File: config.mk
export PLATFORM = asap7
export DESIGN_NAME = dsp_mode_sequencer
export DESIGN_NICKNAME = d
export VERILOG_FILES = /design/src/rtl/dsp_pkg.sv /design/src/rtl/dsp_mode_sequencer.sv
export SDC_FILE = /design/constraint.sdc
export NUM_CORES = 1
export LEC_CHECK = 0
export ABC_AREA = 1
export BUFFER_PORTS_ARGS = -buffer_cell BUFx2_ASAP7_75t_R
export CAP_MARGIN = 5
export CORE_ASPECT_RATIO = 0.75
export CORE_MARGIN = 0.75
export CORE_UTILIZATION = 60
export CORNER = TC
export CTS_CLUSTER_SIZE = 28
export DETAILED_ROUTE_END_ITERATION = 10
export PLACE_DENSITY = 0.85
export SLEW_MARGIN = 20
export SYNTH_ARGS = -nofsm -noshare
export SYNTH_HDL_FRONTEND = slang
export SYNTH_SLANG_ARGS = --single-unit
File: constraint.sdc
# times in ps, capacitances in fF
create_clock -name clk -period 480 [get_ports clk]
set_clock_uncertainty 5 [all_clocks]
set_input_delay 24 -clock clk [delete_from_list [all_inputs] [get_ports clk]]
set_output_delay 24 -clock clk [all_outputs]
set_load 1 [all_outputs]
File: src/rtl/dsp_pkg.sv
// rtl/dsp_pkg.sv - state enum and mode encodings shared by the DSP mode sequencer
package dsp_pkg;

  typedef enum logic [2:0] {
    S_IDLE  = 3'd0,
    S_LOAD  = 3'd1,
    S_ACCUM = 3'd2,
    S_FLUSH = 3'd3,
    S_DONE  = 3'd4
  } state_t;

  // Z mux in bits [6:4], X/Y in bits [3:0]
  localparam logic [6:0] OPMODE_ZERO  = 7'b0000000;
  localparam logic [6:0] OPMODE_LOAD  = 7'b0000101;
  localparam logic [6:0] OPMODE_ACCUM = 7'b0100101;
  localparam logic [6:0] OPMODE_HOLD  = 7'b0100000;

  localparam logic [3:0] ALUMODE_ADD = 4'b0000;
  localparam logic [3:0] ALUMODE_SUB = 4'b0011;

  localparam logic [4:0] INMODE_DEFAULT     = 5'b00000;
  localparam logic [1:0] CARRYINSEL_DEFAULT = 2'b00;

endpackage

File: src/rtl/dsp_mode_sequencer.sv
// rtl/dsp_mode_sequencer.sv - sequences opmode/ALU-mode words for a multiply-accumulate DSP slice
module dsp_mode_sequencer
  import dsp_pkg::*;
#(
  parameter int LEN_W        = 8,
  parameter int FLUSH_CYCLES = 4
) (
  input  logic             clk,
  input  logic             rst,
  input  logic             start,
  input  logic [LEN_W-1:0] len,
  input  logic             sub,
  input  logic             abort,
  output logic             busy,
  output logic             done,
  output logic             sample_en,
  output logic [6:0]       OP_MODE,
  output logic [3:0]       ALU_MODE,
  output logic [4:0]       IN_MODE,
  output logic [1:0]       CARRYINSEL,
  output logic             CECTRL,
  output logic             CEALU_MODE,
  output logic             CEIN_MODE
);

  localparam logic [LEN_W-1:0] LEN_ZERO   = '0;
  localparam logic [LEN_W-1:0] LEN_ONE    = LEN_W'(1);
  localparam logic [3:0]       FLUSH_LOAD = 4'(FLUSH_CYCLES - 1);

  state_t           r_state;
  logic [LEN_W-1:0] r_len;
  logic             r_sub;
  logic             r_zero_first;
  logic [LEN_W-1:0] r_cnt;
  logic [3:0]       r_flush_cnt;

  logic             r_busy;
  logic             r_done;
  logic             r_sample_en;
  logic [6:0]       r_op_mode;
  logic [3:0]       r_alu_mode;
  logic             r_ce_ctrl;
  logic             r_ce_in;

  state_t           w_state_nxt;
  logic [LEN_W-1:0] w_len_nxt;
  logic             w_sub_nxt;
  logic             w_zero_first_nxt;
  logic [LEN_W-1:0] w_cnt_nxt;
  logic [3:0]       w_flush_nxt;
  logic             w_aborted;

  logic             w_busy;
  logic             w_done;
  logic             w_sample_en;
  logic [6:0]       w_op_mode;
  logic [3:0]       w_alu_mode;
  logic             w_ce_ctrl;
  logic             w_ce_in;

  always_ff @(posedge clk or negedge rst) begin
    if (!rst) begin
      r_state      <= S_IDLE;
      r_len        <= '0;
      r_sub        <= 1'b0;
      r_zero_first <= 1'b0;
      r_cnt        <= '0;
      r_flush_cnt  <= '0;
      r_busy       <= 1'b0;
      r_done       <= 1'b0;
      r_sample_en  <= 1'b0;
      r_op_mode    <= OPMODE_ZERO;
      r_alu_mode   <= ALUMODE_ADD;
      r_ce_ctrl    <= 1'b0;
      r_ce_in      <= 1'b0;
    end else begin
      r_state      <= w_state_nxt;
      r_len        <= w_len_nxt;
      r_sub        <= w_sub_nxt;
      r_zero_first <= w_zero_first_nxt;
      r_cnt        <= w_cnt_nxt;
      r_flush_cnt  <= w_flush_nxt;
      r_busy       <= w_busy;
      r_done       <= w_done;
      r_sample_en  <= w_sample_en;
      r_op_mode    <= w_op_mode;
      r_alu_mode   <= w_alu_mode;
      r_ce_ctrl    <= w_ce_ctrl;
      r_ce_in      <= w_ce_in;
    end
  end

  always_comb begin
    w_state_nxt      = r_state;
    w_len_nxt        = r_len;
    w_sub_nxt        = r_sub;
    w_zero_first_nxt = r_zero_first;
    w_cnt_nxt        = r_cnt;
    w_flush_nxt      = r_flush_cnt;
    w_aborted        = 1'b0;

    if (abort && (r_state != S_IDLE)) begin
      w_state_nxt      = S_IDLE;
      w_zero_first_nxt = 1'b0;
      w_aborted        = 1'b1;
    end else begin
      case (r_state)
        S_IDLE: begin
          if (start && !abort) begin
            w_len_nxt = len;
            w_sub_nxt = sub;
            // A zero-length command spends two busy cycles in DONE; done fires on the second.
            if (len == LEN_ZERO) begin
              w_state_nxt      = S_DONE;
              w_zero_first_nxt = 1'b1;
            end else begin
              w_state_nxt = S_LOAD;
            end
          end
        end
        S_LOAD: begin
          w_cnt_nxt = r_len - LEN_ONE;
          if (r_len > LEN_ONE) begin
            w_state_nxt = S_ACCUM;
          end else begin
            w_state_nxt = S_FLUSH;
            w_flush_nxt = FLUSH_LOAD;
          end
        end
        S_ACCUM: begin
          w_cnt_nxt = r_cnt - LEN_ONE;
          if (r_cnt == LEN_ONE) begin
            w_state_nxt = S_FLUSH;
            w_flush_nxt = FLUSH_LOAD;
          end
        end
        S_FLUSH: begin
          if (r_flush_cnt == 4'd0) begin
            w_state_nxt = S_DONE;
          end else begin
            w_flush_nxt = r_flush_cnt - 4'd1;
          end
        end
        S_DONE: begin
          if (r_zero_first) begin
            w_zero_first_nxt = 1'b0;
          end else begin
            w_state_nxt = S_IDLE;
          end
        end
        default: w_state_nxt = S_IDLE;
      endcase
    end

    // Outputs are decoded from the next state so they land in registers.
    w_busy      = 1'b0;
    w_done      = 1'b0;
    w_sample_en = 1'b0;
    w_op_mode   = OPMODE_HOLD;
    w_alu_mode  = ALUMODE_ADD;
    w_ce_ctrl   = 1'b0;
    w_ce_in     = 1'b0;

    case (w_state_nxt)
      S_IDLE: begin
        w_op_mode = w_aborted ? OPMODE_ZERO : OPMODE_HOLD;
      end
      S_LOAD: begin
        w_busy      = 1'b1;
        w_sample_en = 1'b1;
        w_op_mode   = OPMODE_LOAD;
        w_alu_mode  = w_sub_nxt ? ALUMODE_SUB : ALUMODE_ADD;
        w_ce_ctrl   = 1'b1;
        w_ce_in     = 1'b1;
      end
      S_ACCUM: begin
        w_busy      = 1'b1;
        w_sample_en = 1'b1;
        w_op_mode   = OPMODE_ACCUM;
        w_alu_mode  = w_sub_nxt ? ALUMODE_SUB : ALUMODE_ADD;
        w_ce_ctrl   = 1'b1;
      end
      S_FLUSH: begin
        w_busy     = 1'b1;
        w_op_mode  = OPMODE_HOLD;
        w_alu_mode = w_sub_nxt ? ALUMODE_SUB : ALUMODE_ADD;
        w_ce_ctrl  = 1'b1;
      end
      S_DONE: begin
        w_busy    = 1'b1;
        w_done    = !w_zero_first_nxt;
        w_op_mode = (w_len_nxt == LEN_ZERO) ? OPMODE_ZERO : OPMODE_HOLD;
        w_ce_ctrl = 1'b1;
      end
      default: begin
        w_op_mode = OPMODE_ZERO;
      end
    endcase
  end

  assign busy       = r_busy;
  assign done       = r_done;
  assign sample_en  = r_sample_en;
  assign OP_MODE    = r_op_mode;
  assign ALU_MODE   = r_alu_mode;
  assign IN_MODE    = INMODE_DEFAULT;
  assign CARRYINSEL = CARRYINSEL_DEFAULT;
  assign CECTRL     = r_ce_ctrl;
  assign CEALU_MODE = r_ce_ctrl;
  assign CEIN_MODE  = r_ce_in;

endmodule

File: asap7_excerpts/config.mk
# Excerpt of asap7/config.mk
# A value set with ?= is a default, which the design's own settings replace.
export DONT_USE_CELLS          = *x1p*_ASAP7* *xp*_ASAP7*
export DONT_USE_CELLS          += SDF* ICG*
export MIN_ROUTING_LAYER       ?= M2
export MIN_CLK_ROUTING_LAYER   ?= M4
export MAX_ROUTING_LAYER       ?= M7
File: asap7_excerpts/tech.lef
# Excerpt of asap7/lef/asap7_tech_1x_201209.lef
LAYER M1
  TYPE ROUTING ;
  DIRECTION VERTICAL ;
  PITCH 0.036 ;
  WIDTH 0.018 ;
END M1
LAYER M2
  TYPE ROUTING ;
  DIRECTION HORIZONTAL ;
  WIDTH 0.018 ;
  PITCH 0.045 0.036 ;
END M2
LAYER M3
  TYPE ROUTING ;
  DIRECTION VERTICAL ;
  PITCH 0.036 ;
  WIDTH 0.018 ;
END M3
LAYER M4
  TYPE ROUTING ;
  DIRECTION HORIZONTAL ;
  PITCH 0.048 ;
  WIDTH 0.024 ;
END M4
LAYER M5
  TYPE ROUTING ;
  DIRECTION VERTICAL ;
  PITCH 0.048 ;
  WIDTH 0.024 ;
END M5
LAYER M6
  TYPE ROUTING ;
  DIRECTION HORIZONTAL ;
  PITCH 0.064 ;
  WIDTH 0.032 ;
END M6
LAYER M7
  TYPE ROUTING ;
  DIRECTION VERTICAL ;
  PITCH 0.064 ;
  WIDTH 0.032 ;
  TYPE ROUTING ;
  DIRECTION VERTICAL ;
END M7
# Excerpt of asap7/lef/asap7sc7p5t_28_R_1x_220121a.lef
SITE asap7sc7p5t
  CLASS CORE ;
  SIZE 0.054 BY 0.270 ;
END asap7sc7p5t
File: asap7_excerpts/setRC.tcl
# Excerpt of asap7/setRC.tcl
# Resistance in kohm and capacitance in fF, per um of wire. Final timing uses extracted values instead.
set_layer_rc -layer M2 -resistance 4.62311E-02 -capacitance 1.84542E-01
set_layer_rc -layer M3 -resistance 3.63251E-02 -capacitance 1.53955E-01
set_layer_rc -layer M4 -resistance 2.03083E-02 -capacitance 1.89434E-01
set_layer_rc -layer M5 -resistance 1.93005E-02 -capacitance 1.71593E-01
set_layer_rc -layer M6 -resistance 1.18619E-02 -capacitance 1.76146E-01
set_layer_rc -layer M7 -resistance 1.25311E-02 -capacitance 1.47030E-01
set_wire_rc -signal -resistance 3.23151E-02 -capacitance 1.73323E-01
set_wire_rc -clock -resistance 5.13971E-02 -capacitance 1.44549E-01
File: asap7_excerpts/cells.lib
/* Parts of the Liberty data used for synthesis and timing (excerpt, values as in the source).
   Cells: for some kinds of gate, the type with the most total area after synthesis of run 1. It
   also covers part of the worst setup path after layout of run 1. Delay tables are given for some
   arcs of that path, cut to the rows and columns near its slews and loads. Units and nominal
   conditions, the same in each file, are given once. Everything else is left out. */
/* asap7/lib/NLDM/asap7sc7p5t_INVBUF_RVT_TT_nldm_220122.lib.gz */
library (asap7sc7p5t_INVBUF_RVT_TT_nldm_211120) {
  delay_model : table_lookup;
  capacitive_load_unit (1,ff);
  leakage_power_unit : "1pW";
  time_unit : "1ps";
  voltage_unit : "1V";
  input_threshold_pct_fall : 50;
  input_threshold_pct_rise : 50;
  nom_temperature : 25;
  nom_voltage : 0.7;
  output_threshold_pct_fall : 50;
  output_threshold_pct_rise : 50;
  slew_lower_threshold_pct_fall : 10;
  slew_lower_threshold_pct_rise : 10;
  slew_upper_threshold_pct_fall : 90;
  slew_upper_threshold_pct_rise : 90;
  operating_conditions (PVT_0P7V_25C) {
    process : 1;
    temperature : 25;
    voltage : 0.7;
  }
  cell (INVx1_ASAP7_75t_R) {
    area : 0.04374;
    leakage_power () {
      value : 51.1588;
    }
    pin (Y) {
      direction : output;
      function : "!A";
    }
    pin (A) {
      direction : input;
      capacitance : 0.619928;
      rise_capacitance : 0.619928;
      fall_capacitance : 0.619647;
    }
  }
}
/* asap7/lib/NLDM/asap7sc7p5t_SEQ_RVT_TT_nldm_220123.lib */
library (asap7sc7p5t_SEQ_RVT_TT_nldm_220123) {
  lu_table_template (delay_template_7x7) {
    variable_1 : input_net_transition;
    variable_2 : total_output_net_capacitance;
  }
  cell (DFFASRHQNx1_ASAP7_75t_R) {
    area : 0.37908;
    leakage_power () {
      value : 288.555;
    }
    pin (QN) {
      direction : output;
      function : "IQN";
      timing () {
        related_pin : "CLK";
        timing_sense : non_unate;
        timing_type : rising_edge;
        cell_fall (delay_template_7x7) {
          index_1 ("20, 40");
          index_2 ("5.76, 11.52");
          values ( \
            "85.7377, 107.359", \
            "91.4094, 113.046" \
          );
        }
      }
    }
    pin (CLK) {
      direction : input;
      capacitance : 0.462899;
      rise_capacitance : 0.462899;
      fall_capacitance : 0.461096;
    }
    pin (D) {
      direction : input;
      capacitance : 0.561679;
      rise_capacitance : 0.561679;
      fall_capacitance : 0.558755;
    }
    pin (RESETN) {
      direction : input;
      capacitance : 0.73979;
      rise_capacitance : 0.73979;
      fall_capacitance : 0.737324;
    }
    pin (SETN) {
      direction : input;
      capacitance : 1.07945;
      rise_capacitance : 1.07724;
      fall_capacitance : 1.07945;
    }
    ff (IQN,IQNN) {
      clear : "!SETN";
      clocked_on : "CLK";
      next_state : "!D";
      preset : "!RESETN";
    }
  }
}
/* asap7/lib/NLDM/asap7sc7p5t_SIMPLE_RVT_TT_nldm_211120.lib.gz */
library (asap7sc7p5t_SIMPLE_RVT_TT_nldm_211120) {
  lu_table_template (delay_template_7x7_x1) {
    variable_1 : input_net_transition;
    variable_2 : total_output_net_capacitance;
  }
  cell (AND2x4_ASAP7_75t_R) {
    area : 0.1458;
    pin (Y) {
      direction : output;
      function : "(A * B)";
      timing () {
        related_pin : "B";
        timing_sense : positive_unate;
        timing_type : combinational;
        cell_rise (delay_template_7x7_x1) {
          index_1 ("10, 20, 40");
          index_2 ("2.88, 5.76");
          values ( \
            "20.1789, 23.7591", \
            "23.3771, 26.9482", \
            "28.2726, 31.9331" \
          );
        }
      }
    }
    pin (A) {
      direction : input;
      capacitance : 1.02282;
      rise_capacitance : 1.02282;
      fall_capacitance : 1.00014;
    }
    pin (B) {
      direction : input;
      capacitance : 0.986417;
      rise_capacitance : 0.98545;
      fall_capacitance : 0.986417;
    }
  }
  cell (NAND2x1_ASAP7_75t_R) {
    area : 0.08748;
    pin (Y) {
      direction : output;
      function : "(!A) + (!B)";
      timing () {
        related_pin : "B";
        timing_sense : negative_unate;
        timing_type : combinational;
        cell_fall (delay_template_7x7_x1) {
          index_1 ("20, 40");
          index_2 ("1.44, 2.88");
          values ( \
            "13.1088, 17.7457", \
            "16.8992, 23.1671" \
          );
        }
      }
    }
    pin (A) {
      direction : input;
      capacitance : 0.990183;
      rise_capacitance : 0.990183;
      fall_capacitance : 0.953971;
    }
    pin (B) {
      direction : input;
      capacitance : 0.990331;
      rise_capacitance : 0.988843;
      fall_capacitance : 0.990331;
    }
  }
  cell (NOR2x1_ASAP7_75t_R) {
    area : 0.08748;
    leakage_power () {
      value : 82.0628;
    }
    pin (Y) {
      direction : output;
      function : "(!A * !B)";
      timing () {
        related_pin : "B";
        timing_sense : negative_unate;
        timing_type : combinational;
        cell_rise (delay_template_7x7_x1) {
          index_1 ("10, 20, 40");
          index_2 ("2.88, 5.76");
          values ( \
            "18.3724, 29.6078", \
            "21.623, 32.8967", \
            "27.8606, 39.4473" \
          );
        }
      }
    }
    pin (A) {
      direction : input;
      capacitance : 1.00136;
      rise_capacitance : 0.963743;
      fall_capacitance : 1.00136;
    }
    pin (B) {
      direction : input;
      capacitance : 1.01718;
      rise_capacitance : 1.01718;
      fall_capacitance : 1.01471;
    }
  }
}
# ---- Cells and area after synthesis of run 1, for the excerpt's cell types
# lib_cell count area_um2
set synth_cell_usage {}
lappend synth_cell_usage {DFFASRHQNx1 31 11.751}
lappend synth_cell_usage {NOR2x1 28 2.449}
lappend synth_cell_usage {INVx1 39 1.706}
lappend synth_cell_usage {NAND2x1 18 1.575}
lappend synth_cell_usage {AND2x4 1 0.146}
lappend synth_cell_usage {{types not in the excerpt (27)} 123 13.122}
lappend synth_cell_usage {total 240 30.749}

# ---- Cell delays on the worst setup path of the routed design of run 1
# Extracted parasitics: loads include the wires, and delays are computed at the effective capacitance, not at the whole load.
dict set report layout_path_start {
  path_kind {flip-flop to flip-flop}
  launch_clock_arrival_ps 50.2
}
# lib_cell pins edge_in_out input_wire_delay_ps input_slew_ps fanout load_fF arc_delay_ps
set layout_arcs {}
lappend layout_arcs {DFFASRHQNx1 {CLK to QN} {rise to fall} 0.0 30.2 4 5.90 89.0}
lappend layout_arcs {INVx1 {A to Y} {fall to rise} 0.3 58.7 2 1.86 26.7}
lappend layout_arcs {NAND2x1 {B to Y} {rise to fall} 0.2 31.6 2 2.35 18.7}
lappend layout_arcs {NOR2x1 {B to Y} {fall to rise} 0.2 27.3 6 5.46 33.9}
lappend layout_arcs {INVx3 {A to Y} {rise to fall} 0.4 54.4 14 12.08 32.2}
lappend layout_arcs {AO21x2 {A1 to Y} {fall to fall} 0.3 39.3 7 7.06 46.2}
lappend layout_arcs {INVx5 {A to Y} {fall to rise} 0.6 31.4 6 6.73 17.2}
lappend layout_arcs {AND2x4 {B to Y} {rise to rise} 0.6 20.5 2 3.27 23.9}
lappend layout_arcs {NOR2x2 {B to Y} {rise to fall} 0.2 12.6 1 1.32 9.6}
lappend layout_arcs {AOI21x1 {B to Y} {fall to rise} 0.1 14.6 1 0.63 12.8}
dict set report layout_path_end {
  t_arrival_ps 363.5
  required_time_ps 507.0
  slack_ps 143.5
}

==> results of run 1 <==
worst max-delay path: stages, from the launching register on:
cell	delay, ps
DFFASRHQNx1	89
INVx1	27
NAND2x1	19
NOR2x1	34
INVx3	32
AO21x2	46
INVx5	17
AND2x4	24
NOR2x2	10
AOI21x1	13
timing repair:
item | in CTS | in global routing
setup buffers | 0 | 0
hold buffers | 10 | 0
hold endpoints to repair | 40 | 0
power groups by stage:
stage	sequential (mW)	clock, mW	combinational (mW)
2_1_floorplan	0.149	0	0.255
5_1_grt	0.156	0.0541	0.294
3_5_place_dp	0.155	0	0.277
6_report	0.153	0.0513	0.279
3_3_place_gp	0.155	0	0.274
4_1_cts	0.153	0.0514	0.279
worst paths after layout:
path | to | depth (start not counted) | slack [ps] | startpoint
worst min register to register | r_cnt[1] | 1 | 57 | r_cnt[1]
worst max register to register | r_cnt[4] | 9 | 144 | r_state[1]
worst max-delay path | r_cnt[4] | 9 | 144 | r_state[1]
worst min-delay path | ALU_MODE[0] | 2 | 1 | rst
max in group asynchronous | r_cnt[6] | 2 | 433 | rst
min in group clk | r_len[0] | 4 | 10 | len[0]
sequential cells by signal (all words and copies together), names as in the netlist:
| name | count |
|---|---|
| r_zero_first | 1 |
| CEALU_MODE | 1 |
| r_len | 8 |
| OP_MODE | 2 |
| ALU_MODE | 1 |
| done | 1 |
| CEIN_MODE | 1 |
| r_cnt | 8 |
| r_state | 3 |
| r_sub | 1 |
| r_flush_cnt | 4 |
metal layers:
| metal | part of all wire, % | vias to the layer above | GRT usage, % |
|---|---|---|---|
| M5 | 2.4 | 0 | 2.644 |
| M1 | - | 818 | - |
| M3 | 49 | 124 | 18.11 |
| M7 | 0 | - | 0 |
| M6 | 0 | 0 | 0 |
| M2 | 39 | 1115 | 20.52 |
| M4 | 9.8 | 21 | 3.424 |
stage by stage:
step / setup slack [ps] / total power [mW] / util [%] / hold slack, ps
detailed placement: 154.3 / 0.4320 / 69.59 / 47.31
finish: 143.5 / 0.4832 / 72.61 / 1.140
CTS: 147.1 / 0.4830 / 72.61 / 3.221
global placement: 163.1 / 0.4282 / 69.59 / 45.61
floorplan: 192.4 / 0.4035 / - / -2.163
global route: 132.8 / 0.5037 / 72.61 / 2.266
kinds of logic (layout without fill, tap and decap cells):
family	Yosys count	after routing	synth area share [%]
and+or+nand+nor	88	88	29.92
xor gates and xnor gates	1	1	0.5216
AOI/OAI and AO/OA	54	54	19.20
buffers and inverters	64	83	11.85
DFF	31	31	38.22
other	2	44	0.2845
placed cells by master (no fill, tap or decap):
cell type	n
INVx4	1
AND3x1	5
XNOR2x2	1
TIEHIx1	31
OR3x1	5
INVx3	1
BUFx2	38
NAND2x2	1
NAND3x2	2
AOI22x1	1
INVx5	1
BUFx8	1
BUFx10	1
OA21x2	10
INVx2	1
OAI21x1	12
NAND2x1	18
NOR3x1	9
NOR2x2	3
AO21x2	3
NOR2x1	28
AND2x4	1
TIELOx1	13
OR4x1	3
OAI22x1	3
AND4x1	2
AOI21x1	14
DFFASRHQNx1	31
AND2x2	10
INVx1	39
NAND3x1	1
AO21x1	11
cell type report:
class	count	area [µm²]
tap	44	1.283
sequential	31	11.75
tie	44	1.925
multi-input combinational	143	15.27
fill	267	13.36
timing repair buffer	33	2.406
inverter	43	2.027
clock buffer	7	0.7436
==> metrics.md, run 1 <==
| Metric | Value |
|---|---|
| Setup TNS | `0 ps` |
| Total wire length | `510 µm` |
| Worst relative slew slack | `57.69%` |
| CTS root buffer | `BUFx2` |
| MaxCap Viol Count | `0` |
| Post-layout minimum cycle time | `336.5 ps` |
| Wire length per cell | `1.478 µm` |
| Clock Path Buffers | `2` |
| Reg power frac | `31.7%` |
| Min-Delay Path Class | `input pin to asynchronous set/reset pin` |
| Most common cell in the netlist | `INVx1` |
| Area growth, synth to finish | `15.13%` |
| Ys Warns | `1` |
| Chip Height | `7.700 µm` |
| Final Cell Area | `35.40 µm²` |
| Async set or reset register ratio after synthesis | `100.0%` |
| Core area | `48.76 µm²` |
| # resized after CTS | `0` |
| CP Max Fanout | `14` |
| Final Max Tran Viols | `0` |
| Clk sinks | `31` |
| Total number of vias | `2078` |
| Worst-Skew Late Latency | `50 ps` |
| Clock-pin slew on the worst setup and hold paths | `30 ps` |
| Drc violations | `0` |
| Switching share of power | `46.42%` |
| I/O Pins | `37` |
| Final setup fails | `0` |
| Synth top area share | `38.22%` |
| Setup crit end kind | `flop` |
| DPL Wire Length | `393 µm` |
| Placed cell area | `33.93 µm²` |
| Lkg Pwr | `21.70 nW` |
| Largest net degree at the start of global routing | `32` |
| Cells after Synth | `240` |
| CP Launch Type | `flop` |
| Synth area leaders | `DFFASRHQNx1 38%, NOR2x1 8.0%, INVx1 5.5%` |
| Die footprint | `75.20 µm²` |
| Power Density | `13650 nW/µm²` |
| Gpl congestion | `0.5951` |
| Max Clk Rate | `2972 MHz` |
| H-tree Lvls | `2` |
| Logic pwr share | `57.7%` |
| TritonRoute pass-1 iters | `4` |
| Worst slew pin tran | `135.4 ps` |
| Total Routing Usage GR | `9.150%` |
| Cell-internal power | `0.2589 mW` |
| M2 Wirelength | `198 µm` |
| Violation count after the first detailed-route iteration | `20` |
| Hold Fails Final Rpt | `0` |
| Yosys top cell by area | `DFFASRHQNx1` |
| Post-Syn Area | `30.75 µm²` |
| Grt ovf | `0` |
| Post-synthesis sequential area ratio | `38.22%` |
| Vias per cell | `6.023` |
| CP arrival | `363 ps` |
| Type of the worst setup path | `flop to flop` |
| Status | `finished, final reports clean` |
| First-pass GRT wire length | `876 µm` |
| RSZ-0062 raised after global routing | `false` |
| Clock power frac | `10.6%` |
| IO buf count | `23` |
| DR WL M4 | `50 µm` |
| Seq cells post-synth | `31` |
| Post-synth top cells | `39 x INVx1, 31 x DFFASRHQNx1, 28 x NOR2x1` |
| Main flop type after synthesis | `DFFASRHQNx1` |
| WL M3 | `248 µm` |
| Antenna viol nets, final | `0` |
| Psw | `0.2243 mW` |
| Syn_area_per_cell | `0.1281 µm²` |
| Placement row count | `22` |
| CP required | `507 ps` |
| Fin crit share | `70.10%` |
| Final nets | `314` |
| Initial Utilization | `63.07%` |
| Cell count after placement | `328` |
| Share of post-route cells with drive strength above 1 | `24.92%` |
| Die W | `9.766 µm` |
| CTS tree | `built` |
| Unique masters post-synth | `32` |
| CTS Buf Count | `5` |
| Vias in the first global route | `2014` |
| ANT cells | `0` |
| Finished Layout Cells | `345` |
| VDD IR-drop max | `4817 µV` |
(Power assumes the default switching activity.)
==> run 2, diff against run 1 <==
--- a/config.mk
+++ b/config.mk
@@ -10,11 +10,11 @@
 export CAP_MARGIN = 5
 export CORE_ASPECT_RATIO = 0.75
 export CORE_MARGIN = 0.75
-export CORE_UTILIZATION = 60
+export CORE_UTILIZATION = 52
 export CORNER = TC
 export CTS_CLUSTER_SIZE = 28
 export DETAILED_ROUTE_END_ITERATION = 10
-export PLACE_DENSITY = 0.85
+export PLACE_DENSITY = 0.78
 export SLEW_MARGIN = 20
 export SYNTH_ARGS = -nofsm -noshare
 export SYNTH_HDL_FRONTEND = slang
==> constraint.sdc (replaced) <==
# times in ps, capacitances in fF
create_clock -name clk -period 300 [get_ports clk]
set_clock_uncertainty 5 [all_clocks]
set_input_delay 15 -clock clk [delete_from_list [all_inputs] [get_ports clk]]
set_output_delay 15 -clock clk [all_outputs]
set_load 1 [all_outputs]
==> run 2 against run 1 <==
Net effect: critical path depth down 2; maximum frequency increased by 18%; hold slack better by 1.5 ps; non-clock buffer count up 12; register-to-register slack worse by 130 ps.
==> metrics.md, run 2 (synthesized netlist as in run 1, its figures left out) <==
| Metric | Value |
|---|---|
| Vias per cell | `5.807 (-3.6%)` |
| Clock power frac | `10.8% (+0.2 points)` |
| Drc violations | `0 (unchanged)` |
| Worst Path Buf+Inv | `1 (-2)` |
| CTS Buf Count | `5 (unchanged)` |
| Grt ovf | `0 (unchanged)` |
| Post-route setup slack | `13.87 ps (-129.7 ps)` |
| Gpl congestion | `0.5793 (-2.7%)` |
| ANT cells | `0 (unchanged)` |
| Total number of vias | `2102 (+1.2%)` |
| Cell-internal power | `0.4325 mW (+67%)` |
| First-pass GRT wire length | `850 µm (-3.0%)` |
| Most frequent CP cell | `OAI21x1` |
| Logic pwr share | `58.9% (+1.2 points)` |
| CTS root buffer | `BUFx2` |
| Type of the worst setup path | `flop to flop` |
| Wire length per cell | `1.376 µm (-6.9%)` |
| MaxCap Viol Count | `0 (unchanged)` |
| Placement row count | `24 (+9.1%)` |
| Hold Buf Count CTS | `12 (+2)` |
| CP top delay family | `simple AND/OR/NAND/NOR gates` |
| Commonest non-fill, non-tap cell in the layout | `BUFx2` |
| Switching share of power | `45.60% (-0.82 points)` |
| Setup TNS | `0 ps (unchanged)` |
| Final nets | `326 (+3.8%)` |
| Worst r2r src | `r_state[2]` |
| Vias in the first global route | `1987 (-1.3%)` |
| Core area | `57.39 µm² (+18%)` |
| Worst slew pin tran | `137.5 ps (+2.077 ps)` |
| Chip Height | `8.159 µm (+6.0%)` |
| TritonRoute pass-1 iters | `3 (-1)` |
| Die W | `10.38 µm (+6.3%)` |
| Place WS | `13.87 ps (-140.5 ps)` |
| Initial Utilization | `53.58% (-9.5 points)` |
| Worst Hold Depth | `4` |
| I/O Pins | `37 (unchanged)` |
| Slowest Stage Delay on Critical Path | `92 ps (+3 ps)` |
| Worst-Skew Late Latency | `52 ps (about the same)` |
| Worst setup startpoint | `r_state[2]` |
| Share of post-route cells with drive strength above 1 | `28.03% (+3.1 points)` |
| Biggest regs | `r_cnt: 8 flops, r_len: 8 flops, r_flush_cnt: 4 flops` |
| Final Max Tran Viols | `0 (unchanged)` |
| CTS tree | `built` |
| Final setup fails | `0 (unchanged)` |
| Die footprint | `84.68 µm² (+13%)` |
| VDD IR-drop max | `4813 µV (about the same)` |
| # resized after CTS | `0 (unchanged)` |
| Worst relative slew slack | `57.04% (-0.65 points)` |
| Clk sinks | `31 (unchanged)` |
| Psw | `0.3626 mW (+62%)` |
| Lkg Pwr | `23.13 nW (+6.6%)` |
| DPL Wire Length | `393.1 µm (about the same)` |
| R2r worst-path depth | `7 (-2)` |
| Most frequent cells in the layout | `43 x BUFx2, 39 x INVx1, 31 x DFFASRHQNx1, 31 x TIEHIx1, 28 x NOR2x1` |
| RSZ-0062 raised after global routing | `false` |
| Status | `finished, final reports clean` |
| Max Clk Rate | `3495 MHz (+18%)` |
| Hold path start | `len[0]` |
| Clock Path Buffers | `2 (unchanged)` |
| Total Routing Usage GR | `7.720% (-1.4 points)` |
| Crit path cell chain | `INVx4 > OR3x1 > NOR3x1 > NOR2x1 > NAND2x1 > OAI21x1 > OAI21x1` |
| Postcts setup bufs | `0 (unchanged)` |
| Clock-pin slew on the worst setup and hold paths | `33 ps (+3 ps)` |
| Area growth, synth to finish | `19.11%` |
| Post-layout minimum cycle time | `286.1 ps (-50.35 ps)` |
| CP Max Fanout | `4 (-10)` |
| Crit-path slowest cell | `DFFASRHQNx1` |
| Hold Fails Final Rpt | `0 (unchanged)` |
| Min-Delay Path Class | `input pin to flop` |
| Total wire length | `498 µm (-2.4%)` |
| H-tree Lvls | `2 (unchanged)` |
| IO buf count | `23 (unchanged)` |
| Instance count on the critical path | `7 (-2)` |
| Setup crit end kind | `flop` |
| CP required | `327 ps (-180 ps)` |
| CP arrival | `313 ps (-50 ps)` |
| Violation count after the first detailed-route iteration | `14 (-30%)` |
| Antenna viol nets, final | `0 (unchanged)` |
| Largest net degree at the start of global routing | `32 (unchanged)` |
| CP Launch Type | `flop` |
| Fin crit share | `95.38% (+25 points)` |
| Power Density | `21710 nW/µm² (+59%)` |
| Reg power frac | `30.3% (-1.4 points)` |
## run 2: tightest hold or removal path, stage by stage
cell,delay (ps)
BUFx2,15
BUFx2,19
NOR3x1,13
NOR2x1,12
## run 2: path summary, 6_finish.rpt
| kind | to | slack [ps] |
|---|---|---|
| worst max-delay path | r_flush_cnt[2] | 14 |
| worst min-delay path | r_len[0] | 3 |
| min in group asynchronous | r_zero_first | 6 |
| worst max register to register | r_flush_cnt[2] | 14 |
| worst min register to register | r_cnt[1] | 53 |
| max in group asynchronous | r_cnt[7] | 247 |
## run 2: power groups by stage
stage                     Sequential (mW)  Combinational, mW  Clock (mW)
after floorplan                     0.238              0.408           0
after global placement              0.244              0.460           0
after detailed placement            0.245              0.466           0
after CTS                           0.241              0.469      0.0863
after global routing                0.245              0.494      0.0909
final                               0.241              0.468      0.0862
## run 2: layer usage
metal  share of wire, %  track usage, %  wire length (µm)  vias up
M1                    -               -                 -      843
M2                   42           17.86               210     1137
M3                   47           14.77               235      102
M4                  7.2           2.546                36       20
M5                  3.2           2.433                16        0
M6                    0               0                 0        0
M7                    0               0                 0        -
## run 2: cell type report
cell class                      count  area, µm²
Fill cell                         317      20.76
Tie cell                           44      1.925
Clock buffer                        7     0.7436
Inverter                           43      2.027
Tap cell                           48      1.400
Sequential cell                    31      11.75
Timing Repair Buffer               45      3.441
Multi-Input combinational cell    143      15.27
Clock inverter                      1    0.07290
## run 2: metrics by stage
step                power, mW  hold WS, ps  cell area [µm²]  util (%)  std cells
CTS                    0.7962      0.08746            36.41     63.44        359
global route           0.8305        1.697            36.63     63.82        362
finish                 0.7951        2.677            36.63     63.82        362
detailed placement     0.7107        37.43            34.72     60.49        339
floorplan              0.6456       -11.16            32.59         -        282
global placement       0.7046        36.13            34.72     60.49        339
==> run 3, diff against run 2 <==
--- a/config.mk
+++ b/config.mk
@@ -7,14 +7,13 @@
 export LEC_CHECK = 0
 export ABC_AREA = 1
 export BUFFER_PORTS_ARGS = -buffer_cell BUFx2_ASAP7_75t_R
-export CAP_MARGIN = 5
 export CORE_ASPECT_RATIO = 0.75
 export CORE_MARGIN = 0.75
 export CORE_UTILIZATION = 52
 export CORNER = TC
 export CTS_CLUSTER_SIZE = 28
 export DETAILED_ROUTE_END_ITERATION = 10
-export PLACE_DENSITY = 0.78
+export PLACE_DENSITY = 0.75
 export SLEW_MARGIN = 20
 export SYNTH_ARGS = -nofsm -noshare
 export SYNTH_HDL_FRONTEND = slang
==> run 3 against run 2 <==
Net effect: non-clock buffer count rose by 5; total power down 0.23%; sequential share of layout area decreased by 0.34 points; register-to-register slack improved by 7 ps; global-route usage rose by 0.40 points; combinational power up 2%; sequential cell count unchanged; first-iteration DRC count up 57%; clock-buffer cell count up 1; critical path depth unchanged; sequential power down 2%; largest cell class unchanged; highest routed layer unchanged.
==> metrics.md, run 3 (synthesized netlist as in run 1, its figures left out) <==
| Metric | Value |
|---|---|
| Status | `finished, final reports clean` |
| Clock Path Buffers | `2 (unchanged)` |
| IO buf count | `23 (unchanged)` |
| Commonest non-fill, non-tap cell in the layout | `BUFx2` |
| Die W | `10.38 µm (unchanged)` |
| Placement row count | `24 (unchanged)` |
| Largest net degree at the start of global routing | `29 (-9.4%)` |
| Share of post-route cells with drive strength above 1 | `29.15% (+1.1 points)` |
| Wire length per cell | `1.411 µm (+2.6%)` |
| Die footprint | `84.68 µm² (unchanged)` |
| Final Max Tran Viols | `0 (unchanged)` |
| MaxCap Viol Count | `0 (unchanged)` |
| Initial Utilization | `53.58% (unchanged)` |
| Slowest Stage Delay on Critical Path | `69 ps (-22 ps)` |
| Setup crit end kind | `flop` |
| CTS Buf Count | `5 (unchanged)` |
| Violation count after the first detailed-route iteration | `22 (+8)` |
| Fin crit share | `93.04% (-2.3 points)` |
| Power Density | `21430 nW/µm² (-1.3%)` |
| Min Hold Slack | `2.647 ps (-0.03030 ps)` |
| GR Util M2 | `19.40% (+1.5 points)` |
| Crit-path slowest cell | `DFFASRHQNx1` |
| Worst Path Buf+Inv | `2 (+1)` |
| Clock-pin slew on the worst setup and hold paths | `31 ps (-2 ps)` |
| Core area | `57.39 µm² (unchanged)` |
| Worst-Skew Late Latency | `50 ps (about the same)` |
| Type of the worst setup path | `flop to flop` |
| M3 Usage GRT | `15.51% (+0.75 points)` |
| Gpl congestion | `0.5753 (-0.69%)` |
| Setup TNS | `0 ps (unchanged)` |
| Lkg Pwr | `23.74 nW (+2.7%)` |
| Worst relative slew slack | `61.20% (+4.2 points)` |
| Vias in the first global route | `2003 (+0.81%)` |
| VDD IR-drop max | `5596 µV (+16%)` |
| H-tree Lvls | `2 (unchanged)` |
| Final Cell Area | `37.02 µm² (+1.1%)` |
| Final nets | `331 (+1.5%)` |
| Post-layout minimum cycle time | `279.1 ps (-7.003 ps)` |
| DPL Wire Length | `410.8 µm (+4.5%)` |
| CP top delay family | `simple AND/OR/NAND/NOR gates` |
| Util after Layout | `64.51% (+0.69 points)` |
| Min-Delay Path Class | `input pin to flop` |
| CTS tree | `built` |
| Antenna viol nets, final | `0 (unchanged)` |
| Tot Pwr | `0.7932 mW (-0.23%)` |
| Total wire length | `518 µm (+4.0%)` |
| Gr busiest metal | `M2` |
| Chip Height | `8.159 µm (unchanged)` |
| I/O Pins | `37 (unchanged)` |
| Worst slew pin tran | `124.1 ps (-13.33 ps)` |
| Placed cell area | `34.63 µm² (-0.25%)` |
| Grt ovf | `0 (unchanged)` |
| Max Clk Rate | `3583 MHz (+2.5%)` |
| CP Max Fanout | `6 (+2)` |
| RSZ-0062 raised after global routing | `false` |
| Most frequent cells in the layout | `49 x BUFx2, 39 x INVx1, 31 x DFFASRHQNx1, 31 x TIEHIx1, 28 x NOR2x1` |
| Clk sinks | `31 (unchanged)` |
| Vias per cell | `5.946 (+2.4%)` |
| TritonRoute pass-1 iters | `2 (-1)` |
| Fill count | `313 (-1.3%)` |
| Total number of vias | `2182 (+3.8%)` |
| CP Launch Type | `flop` |
| Drc violations | `0 (unchanged)` |
| Biggest regs | `r_cnt: 8 flops, r_len: 8 flops, r_flush_cnt: 4 flops` |
| Final setup fails | `0 (unchanged)` |
| Most frequent CP cell | `NOR2x2` |
| Crit path cell chain | `BUFx6f > NAND2x2 > NOR2x2 > NOR2x2 > INVx1 > NAND3x2 > OA21x2` |
| # resized after CTS | `0 (unchanged)` |
| CP arrival | `307 ps (-6 ps)` |
| ANT cells | `0 (unchanged)` |
| Area growth, synth to finish | `20.39%` |
| CP required | `328 ps (about the same)` |
| First-pass GRT wire length | `888 µm (+4.5%)` |
| GRT M4 Usage | `2.405% (-0.14 points)` |
| Total Routing Usage GR | `8.121% (+0.40 points)` |
| CTS root buffer | `BUFx2` |
| Hold Fails Final Rpt | `0 (unchanged)` |
## run 3: cell types whose count changed in the layout (fill, tap and decap cells not counted), sizes merged
cell / change
INV: -1
BUF: +6
## run 3: worst paths after layout
check / to / slack [ps] / depth (start not counted) / from
worst min register to register: r_cnt[3] / 55 / 1 / r_cnt[3]
max in group asynchronous: r_cnt[0] / 218 / 5 / rst
worst min-delay path: r_len[0] / 3 / 4 / len[0]
min in group asynchronous: r_flush_cnt[3] / 11 / 5 / rst
worst max-delay path: r_flush_cnt[3] / 21 / 7 / r_state[0]
worst max register to register: r_flush_cnt[3] / 21 / 7 / r_state[0]
## run 3: routing by layer
layer | routed length, µm | vias up
M7 | 0 | -
M6 | 0 | 0
M5 | 13 | 0
M4 | 42 | 20
M3 | 248 | 108
M2 | 214 | 1201
M1 | - | 853
## run 3: worst reg2reg max path: cells and delay by family, from the launching register on
kind | cells | stage delay [ps]
flip-flops | 1 | 69
AO/OA/AOI/OAI | 1 | 31
buffers and inverters | 2 | 62
AND/OR/NAND/NOR | 4 | 95
## run 3: what timing repair did
item	4_1_cts	5_1_grt
setup endpoints to repair	0	5
setup buffers	0	2
hold buffers	18	1
endpoints found under the hold margin	41	1
## run 3: power breakdown
part	switching, mW	internal (mW)
combinational	0.279	0.199
sequential	0.0423	0.194
clock	0.0414	0.0373
total	0.363	0.431
## run 3: stage by stage
step | std cells | worst slack, ps
2_1_floorplan | 282 | 12.42
6_report | 367 | 20.87
3_5_place_dp | 338 | 12.50
5_1_grt | 367 | 10.82
3_3_place_gp | 338 | 15.37
4_1_cts | 364 | 5.454
## run 3: cell type report
class | instances | area [µm²] | area share [%]
flip-flops and latches | 31 | 11.75 | 31.74
repair buffers | 50 | 3.937 | 10.63
clock buffers | 8 | 0.7144 | 1.930
multi-input cells | 143 | 15.27 | 41.24
tie cells | 44 | 1.925 | 5.199
inverters | 43 | 2.027 | 5.475
well taps | 48 | 1.400 | 3.781
